[src/rtl/pi_sched_if.sv]
// rtl/pi_sched_if.sv - request/result bus of the shared PI controller scheduler
interface pi_sched_if #(
    parameter int N_CH = 4
);
    localparam int CH_W = (N_CH > 1) ? $clog2(N_CH) : 1;

    logic [N_CH-1:0]      i_req;
    logic [32*N_CH-1:0]   i_err;
    logic [N_CH-1:0]      i_clr;
    logic [N_CH-1:0]      o_ack;
    logic                 o_valid;
    logic [CH_W-1:0]      o_ch;
    logic signed [31:0]   o_u;
    logic                 o_sat;
    logic                 o_busy;

    modport master (
        output i_req, i_err, i_clr,
        input  o_ack, o_valid, o_ch, o_u, o_sat, o_busy
    );

    modport slave (
        input  i_req, i_err, i_clr,
        output o_ack, o_valid, o_ch, o_u, o_sat, o_busy
    );
endinterface

[src/rtl/pi_sched.sv]
// rtl/pi_sched.sv - round-robin PI controller sharing one MAC across N_CH loops
// Optional conditional-integration anti-windup: define PI_SCHED_AW_EN.
module pi_sched #(
    parameter int                 N_CH = 4,
    parameter int signed          KP   = 1,
    parameter int signed          TSKI = 0,
    parameter logic signed [31:0] U_MAX = 100,
    parameter logic signed [31:0] U_MIN = 0
) (
    input  logic       i_CLK,
    input  logic       i_RST,
    pi_sched_if.slave  bus
);
    localparam int CH_W = (N_CH > 1) ? $clog2(N_CH) : 1;
    localparam logic signed [63:0] KP64    = 64'(KP);
    localparam logic signed [63:0] TSKI64  = 64'(TSKI);
    localparam logic signed [63:0] UMAX64  = 64'(U_MAX);
    localparam logic signed [63:0] UMIN64  = 64'(U_MIN);
    localparam logic signed [32:0] INT_POS = 33'sd2147483647;
    localparam logic signed [32:0] INT_NEG = -33'sd2147483647;

    typedef enum logic [2:0] {
        S_IDLE,
        S_MUL_P,
        S_MUL_I,
        S_SAT,
        S_WRITE
    } state_t;

    state_t state_q, state_d;

    logic [CH_W-1:0]    ch_q;
    logic [CH_W-1:0]    last_q;
    logic [CH_W-1:0]    grant_ch;
    logic [CH_W-1:0]    cand;
    logic               grant_vld;
    logic signed [31:0] err_q;
    logic signed [31:0] int_new_q;
    logic signed [31:0] u_q;
    logic signed [63:0] p_q;
    logic signed [63:0] acc_q;
    logic               sat_hi_q;
    logic               sat_lo_q;
    logic signed [31:0] integ_q [N_CH];
    logic signed [31:0] err_arr [N_CH];
    logic signed [32:0] int_sum;
    logic signed [31:0] int_sat;
    logic               hold;
    logic               wr_en;

    for (genvar k = 0; k < N_CH; k++) begin : g_err
        assign err_arr[k] = bus.i_err[32*k +: 32];
    end

    // Walk from farthest to nearest so the channel right after last_q wins.
    always_comb begin
        grant_vld = 1'b0;
        grant_ch  = '0;
        cand      = '0;
        for (int i = N_CH; i >= 1; i--) begin
            cand = CH_W'((int'(last_q) + i) % N_CH);
            if (bus.i_req[cand]) begin
                grant_vld = 1'b1;
                grant_ch  = cand;
            end
        end
    end

    always_comb begin
        int_sum = 33'(integ_q[ch_q]) + 33'(err_q);
        if (int_sum > INT_POS) begin
            int_sat = 32'sh7FFF_FFFF;
        end else if (int_sum < INT_NEG) begin
            int_sat = 32'sh8000_0001;
        end else begin
            int_sat = int_sum[31:0];
        end
    end

`ifdef PI_SCHED_AW_EN
    assign hold = (sat_hi_q && (err_q > 0)) || (sat_lo_q && (err_q < 0));
`else
    assign hold = 1'b0;
`endif

    assign wr_en      = (state_q == S_WRITE) && !hold;
    assign bus.o_busy = (state_q != S_IDLE);

    always_comb begin
        state_d = state_q;
        case (state_q)
            S_IDLE:  if (grant_vld) state_d = S_MUL_P;
            S_MUL_P: state_d = S_MUL_I;
            S_MUL_I: state_d = S_SAT;
            S_SAT:   state_d = S_WRITE;
            S_WRITE: state_d = S_IDLE;
            default: state_d = S_IDLE;
        endcase
    end

    always_ff @(posedge i_CLK) begin
        if (i_RST) begin
            state_q     <= S_IDLE;
            last_q      <= CH_W'(N_CH - 1);
            ch_q        <= '0;
            err_q       <= '0;
            p_q         <= '0;
            int_new_q   <= '0;
            acc_q       <= '0;
            u_q         <= '0;
            sat_hi_q    <= 1'b0;
            sat_lo_q    <= 1'b0;
            bus.o_ack   <= '0;
            bus.o_valid <= 1'b0;
            bus.o_ch    <= '0;
            bus.o_u     <= '0;
            bus.o_sat   <= 1'b0;
            for (int k = 0; k < N_CH; k++) begin
                integ_q[k] <= '0;
            end
        end else begin
            state_q     <= state_d;
            bus.o_ack   <= '0;
            bus.o_valid <= 1'b0;
            case (state_q)
                S_IDLE: begin
                    if (grant_vld) begin
                        ch_q      <= grant_ch;
                        err_q     <= err_arr[grant_ch];
                        last_q    <= grant_ch;
                        bus.o_ack <= N_CH'(1) << grant_ch;
                    end
                end
                S_MUL_P: begin
                    p_q       <= 64'(err_q) * KP64;
                    int_new_q <= int_sat;
                end
                S_MUL_I: begin
                    acc_q <= p_q + 64'(int_new_q) * TSKI64;
                end
                S_SAT: begin
                    sat_hi_q <= (acc_q > UMAX64);
                    sat_lo_q <= !(acc_q > UMAX64) && (acc_q < UMIN64);
                    if (acc_q > UMAX64) begin
                        u_q <= U_MAX;
                    end else if (acc_q < UMIN64) begin
                        u_q <= U_MIN;
                    end else begin
                        u_q <= acc_q[31:0];
                    end
                end
                S_WRITE: begin
                    bus.o_u     <= u_q;
                    bus.o_ch    <= ch_q;
                    bus.o_sat   <= sat_hi_q | sat_lo_q;
                    bus.o_valid <= 1'b1;
                end
                default: ;
            endcase
            // A clear landing on the write-back edge beats the write.
            for (int k = 0; k < N_CH; k++) begin
                if (bus.i_clr[k]) begin
                    integ_q[k] <= '0;
                end else if (wr_en && (ch_q == CH_W'(k))) begin
                    integ_q[k] <= int_new_q;
                end
            end
        end
    end
endmodule

[src/flat_wrapper.sv]
// flat-port wrapper written by rule: the top's interface ports become plain ports
module pi_sched_flat 
#(
    parameter int                 N_CH = 4,
    parameter int signed          KP   = 1,
    parameter int signed          TSKI = 0,
    parameter logic signed [31:0] U_MAX = 100,
    parameter logic signed [31:0] U_MIN = 0
)
  (i_CLK, i_RST, bus_i_req, bus_i_err, bus_i_clr, bus_o_ack, bus_o_valid, bus_o_ch, bus_o_u, bus_o_sat, bus_o_busy);
  pi_sched_if #(.N_CH(N_CH)) bus_i ();
  input  logic i_CLK;
  input  logic i_RST;
  input wire logic [$bits(bus_i.i_req)-1:0] bus_i_req;
  input wire logic [$bits(bus_i.i_err)-1:0] bus_i_err;
  input wire logic [$bits(bus_i.i_clr)-1:0] bus_i_clr;
  output wire logic [$bits(bus_i.o_ack)-1:0] bus_o_ack;
  output wire logic [$bits(bus_i.o_valid)-1:0] bus_o_valid;
  output wire logic [$bits(bus_i.o_ch)-1:0] bus_o_ch;
  output wire logic [$bits(bus_i.o_u)-1:0] bus_o_u;
  output wire logic [$bits(bus_i.o_sat)-1:0] bus_o_sat;
  output wire logic [$bits(bus_i.o_busy)-1:0] bus_o_busy;
  assign bus_i.i_req = bus_i_req;
  assign bus_i.i_err = bus_i_err;
  assign bus_i.i_clr = bus_i_clr;
  assign bus_o_ack = bus_i.o_ack;
  assign bus_o_valid = bus_i.o_valid;
  assign bus_o_ch = bus_i.o_ch;
  assign bus_o_u = bus_i.o_u;
  assign bus_o_sat = bus_i.o_sat;
  assign bus_o_busy = bus_i.o_busy;
  pi_sched #(.N_CH(N_CH), .KP(KP), .TSKI(TSKI), .U_MAX(U_MAX), .U_MIN(U_MIN)) u_core (.i_CLK(i_CLK), .i_RST(i_RST), .bus(bus_i));
endmodule
[config.mk]
export PLATFORM = ihp-sg13g2
export DESIGN_NAME = pi_sched_flat
export DESIGN_NICKNAME = d
export VERILOG_FILES = /design/src/rtl/pi_sched_if.sv /design/src/rtl/pi_sched.sv /design/src/flat_wrapper.sv
export SDC_FILE = /design/constraint.sdc
export NUM_CORES = 1
export LEC_CHECK = 0
export BUFFER_PORTS_ARGS = -buffer_cell sg13g2_buf_4
export CORE_UTILIZATION = 46
export CTS_BUF_LIST = sg13g2_buf_16
export DETAILED_ROUTE_END_ITERATION = 10
export GPL_ROUTABILITY_DRIVEN = 0
export GPL_TIMING_DRIVEN = 0
export PLACE_DENSITY = 0.72
export SLEW_MARGIN = 5
export SYNTH_ARGS = -nofsm -noshare
export SYNTH_HDL_FRONTEND = slang
export SYNTH_SLANG_ARGS = --single-unit
[constraint.sdc]
create_clock -name i_CLK -period 1.2 [get_ports i_CLK]
set_input_delay 0.06 -clock i_CLK [delete_from_list [all_inputs] [get_ports i_CLK]]
set_output_delay 0.06 -clock i_CLK [all_outputs]
set_load 0.01 [all_outputs]
* Yosys cells after proc, flatten, opt, wreduce, memory -nomap -nowiden *
Index checks and enable logic that the tools add are counted.

storage, ports and cells
  bits in registers = 177
  latch bits = 0
  memory bits (writable) = 0
  bits in read-only memories = 0
  input port bits = 138
  output and inout bits = 41
  memories kept = 0

cells by class
  add/subtract/negate cells = 4
  multiply operators = 0
  divide/modulo/power cells = 0
  magnitude comparators = 7
  equal/unequal tests = 5
  shifts and indexed selects = 1
  muxes and demuxes = 24
  bitwise operators = 4
  reduce and logical (&&, ||, !) cells = 6

operators with widths
  cell                                                         number
  2-to-1 mux 32 bit                                            4
  binary-select mux 32 bit (select 2 bit)                      1
  > comparator 32 x 8 -> 1 bit, second input constant          1
  less-than comparator 32 x 1 -> 1 bit, second input constant  1
  less-than comparator 2 x 3 -> 1 bit, second input constant   4
  case mux 3 bit (4 select lines)                              1
  2-to-1 mux 1 bit                                             9
  binary-select mux 1 bit (select 2 bit)                       4
  2-to-1 mux 2 bit                                             4
  equality test 3 x 2 -> 1 bit, second input constant          2
  adder 2 x 1 -> 2 bit, second input constant                  2
  adder 2 bit, second input constant                           2
  left shift 1 x 2 -> 4 bit, first input constant              1
  equality test 3 x 1 -> 1 bit, second input constant          1
  equality test 3 bit, second input constant                   1
  >= comparator 3 bit, second input constant                   1
  logical NOT 3 bit                                            1
  2-to-1 mux 3 bit                                             1
  NOT 2 -> 3 bit                                               1
  nonzero test 3 bit                                           1
  OR reduction 3 bit                                           1
  != test 2 x 1 -> 1 bit, second input constant                1
  NOT 1 bit                                                    2
  AND reduction 2 bit                                          1
  other kinds (3)                                              3

* Longest topological paths before layout *
  word-level depth = 11
  mapped depth = 10

* Worst setup path before layout *
OpenSTA, ideal clock, no wires.

  path kind = register -> register
  start = register u_core.state_q[2]
  end = register u_core.err_q[22]
  arrival = 1,009 ps
  data required time = 1,080 ps
  setup slack = 71 ps
  stages on the path, launching flop included = 11
  period minus slack after synthesis = 1,129 ps
  path through = dfrbpq_1 buf_8 nor3_2 and2_1 buf_8 nand2_2 nor2b_2 buf_8 buf_8 nand3_1 nand4_1

between the ends
  cells in the longest elaborated chain, start to end = 2

RTL lines
  what                           RTL line         RTL
  start, declared                pi_sched.sv:30   state_t state_q, state_d;
  start signal, assigned         pi_sched.sv:122  state_q <= state_d;
  logical NOT 3 bit              pi_sched.sv:125  case (state_q)
  AND reduction 2 bit (no line)  --
  end signal, assigned           pi_sched.sv:129  err_q <= err_arr[grant_ch];
  end, declared                  pi_sched.sv:37   logic signed [31:0] err_q;

No other way between the ends.
A chain may end at the register's enable or synchronous reset.

* Final worst setup path *
  start = register u_core.last_q[0]
  end = register u_core.err_q[20]

between the ends
  cells in the longest elaborated chain, start to end = 11
  elaborated cells between the ends (all ways) = 25

RTL lines
  what                                                  RTL line         RTL
  start, declared                                       pi_sched.sv:33   logic [CH_W-1:0] last_q;
  start signal, assigned                                pi_sched.sv:104  last_q <= CH_W'(N_CH - 1);
  start signal, assigned                                pi_sched.sv:130  last_q <= grant_ch;
  adder 2 x 1 -> 2 bit                                  pi_sched.sv:61   cand = CH_W'((int'(last_q) + i) % N_CH);
  binary-select mux 1 bit (select 2 bit)                pi_sched.sv:62   if (bus.i_req[cand]) begin
  2-to-1 mux 1 bit (implied by the code)                pi_sched.sv:62
  2-to-1 mux 2 bit (4 in a row)                         pi_sched.sv:62
  NOT 2 -> 3 bit (implied by the code)                  pi_sched.sv:129
  binary-select mux 32 bit (select 2 bit)               pi_sched.sv:129
  2-to-1 mux 32 bit (implied by the code) (2 in a row)  pi_sched.sv:129

Several ways; a longest one is shown, not always the timed one. The select of a mux whose other input is x is not followed.

==> summary.md <==
| Metric | Value |
|---|---|
| Status | complete, but fails checks |
| Failing checks | max-fanout violations, negative setup slack |
| Final max-slew violation count | 0 |
| Initial antenna violation count | 0 |
| Largest net degree at the start of global routing | 17 |
| DR pass1 iterations | 4 |
| Rows | 41 |
| P&R area growth vs syn | 71.57% |
| Post-DRT Antenna Nets | 0 |
| DRT Wirelength | 35.78 mm |
| Worst Hold Class | in2reg |
| Max-cap viol count | 0 |
| Design Area, Final | 19890 sq um |
| CP startpoint kind | flip-flop |
| ANT cells | 0 |
| Synth Warn # | 1 |
| Worst setup path startpoint | u_core.last_q[0] |
| Post-synth cell types | 31 |
| Layout Nets | 1350 |
| Hpwl dp | 22.61 mm |
| Worst-Margin Slew | 0.2397 ns |
| Chip Width | 193.8 microns |
| Post-Syn Area | 11590 sq um |
| R2r setup slk | -0.20 ns |
| Final setup viols | 36 |
| Share of layout cells above drive strength 1 | 0.2857 |
| Leakage | 527.1 nW |
| Synth area leaders | dfrbpq_1, nand2_1, a21oi_1, nand3_1, mux2_1 |
| Min-delay src | bus_i_err[26] |
| Worst reg2reg path startpoint | u_core.last_q[0] |
| Vias in the first global route | 6800 |
| Die Ht | 193.8 microns |
| PwrDens | 830.1 nW/um^2 |
| Drc violations | 0 |
| Core area | 24550 sq um |
| Final WS setup | -0.2011 ns |
| # port buffers | 148 |
| Worst Setup End Kind | flip-flop |
| CTS Sinks | 127 |
| Crit path DAT | 1.55 ns |
| Seq/Total Area, Yosys | 0.5366 |
| Final Hold Fails | 0 |
| Routed len/inst | 29.55 microns |
| Total GRT Usage | 0.1148 |
| Share of the synthesized area in the top cell type | 0.5366 |
| Placed cell areas | 15180 sq um |
| Initial core utilization | 0.4723 |
| Vias | 6986 |
| Drt initial violations | 523 |
| Setup Skew | 0.005233 ns |
| Worst-path fanout max | 8 |
| Top_reg_cell synth | dfrbpq_1 |
| CTS Buf Count | 49 |
| Final Power | 16.51 mW |
| Unrepaired setup endpoints after global routing | true |
| WP data required | 1.35 ns |
| I/O Pins | 179 |
| Minimum clock period | 1.401 ns |
| Post-synthesis cell count | 724 |
| Max-fanout violation count | 1 |
| Tap Count | 0 |
| WS Path Type | reg2reg |
| Number of H-tree levels | 5 |
| Cell taking the most area after synthesis | dfrbpq_1 |
| FMAX | 0.7137 GHz |
| Slew Limit Headroom | 0.9044 |
| Commonest cells after routing, fill and taps aside | nand2_1, buf_4, tiehi, dfrbpq_1, buf_1 |
| Vias per inst | 5.769 |
| CTS tree | done |
| Full die area | 37540 sq um |
| Reg clk slew, reported paths | 0.02 ns |
| Max clock buf depth | 3 |
| Pre-CTS setup slack | -0.6186 ns |
| First-pass GRT wire length | 48.10 mm |
| Worst vdd ir | 14810 uV |
| CTS Root Cell | buf_16 |
| Synth Area per Inst | 16.01 sq um |
| Global route total overflow | 0 |
| Commonest non-fill, non-tap cell in the layout | nand2_1 |
| Clock latency on the worst-skew pair | 0.29 ns |
| Register bit total from synthesis | 127 |
| Final Cycle Share | 1.168 |
-- cell type report --
| type | instances | area [sq um] |
|---|---|---|
| sequential | 127 | 6227 |
| fill | 841 | 4658 |
| tie | 152 | 1103 |
| inverter | 9 | 48.99 |
| clock inverter | 1 | 5.443 |
| clock buffer | 49 | 2223 |
| buffer | 77 | 1129 |
| timing repair buffer | 294 | 4373 |
| multi-input combinational | 502 | 4783 |
-- worst paths after layout --
| check | end | cells past startpoint |
|---|---|---|
| max | u_core.err_q[20] | 10 |
| min | u_core.err_q[26] | 3 |
| max reg2reg | u_core.err_q[20] | 10 |
| min reg2reg | u_core.acc_q[2] | 2 |
-- repair_timing --
| item | 4_1_cts | 5_1_grt |
|---|---|---|
| setup endpoints to repair | 101 | 101 |
| setup buffers | 22 | 31 |
| resized for setup | 109 | 100 |
| pin swaps | 34 | 66 |
| hold endpoints to repair | 25 | 0 |
| hold buffers | 46 | 0 |
-- power breakdown --
| part | internal, mW | switching, mW |
|---|---|---|
| clock | 5.90 | 1.93 |
| sequential | 6.18 | 0.150 |
| combinational | 1.33 | 1.02 |
| total | 13.4 | 3.10 |
-- through the flow --
stage / util / std cells / TNS, ns / hold WS [ns]
after floorplan: - / 874 / 0 / 0.1962
after global placement: 0.6041 / 1022 / -5.698 / 0.2653
after detailed placement: 0.6183 / 1070 / -25.98 / 0.2679
after CTS: 0.7734 / 1184 / -4.066 / 0.003878
after global routing: 0.8103 / 1211 / -6.739 / 0.006320
final: 0.8103 / 1211 / -3.702 / 0.008596
-- worst max-delay path: stages, from the launching register on --
cell,delay (ns)
dfrbpq_2,0.18
nand2b_1,0.10
o21ai_1,0.10
a21o_2,0.14
nor2b_2,0.16
buf_2,0.12
buf_8,0.08
buf_16,0.07
buf_16,0.07
nand3_1,0.14
nand4_1,0.10
-- cells in the mapped netlist (all sizes together) (5+ instances only) --
cell    number
nor2        14
nor4         7
nand4       33
o21ai        6
inv          9
buf         84
a21oi       86
nand2      221
mux2        32
nor2b        5
nor3        11
nand3       66
and2         6
dfrbpq     127
-- cell families (layout without fill, tap and decap cells) --
group | count (synthesis) | count (layout) | share of synthesized area
multiplexers | 32 | 32 | 0.05008
buffers and inverters | 93 | 430 | 0.07011
AND/OR/NAND/NOR | 371 | 371 | 0.2628
flip-flops | 127 | 127 | 0.5366
other | 2 | 152 | 0.001252
AO/OA/AOI/OAI | 98 | 98 | 0.07792
XOR/XNOR | 1 | 1 | 0.001252
-- sequential cells by signal (all words and copies together), names as in the netlist --
register            cells
u_core.acc_q           32
u_core.bus.o_ack        4
u_core.bus.o_ch         2
u_core.bus.o_sat        1
u_core.bus.o_u          7
u_core.bus.o_valid      1
u_core.ch_q             2
u_core.err_q           32
u_core.last_q           2
u_core.p_q             32
u_core.sat_hi_q         1
u_core.sat_lo_q         1
u_core.state_q          3
u_core.u_q              7
-- routing by layer --
metal,wire (microns),vias to the layer above,track usage
Metal5,0,-,0
Metal4,2228,0,0.007233
Metal3,14540,316,0.1752
Metal2,19010,3311,0.2894
Metal1,-,3359,-
(Power assumes the default switching activity.)
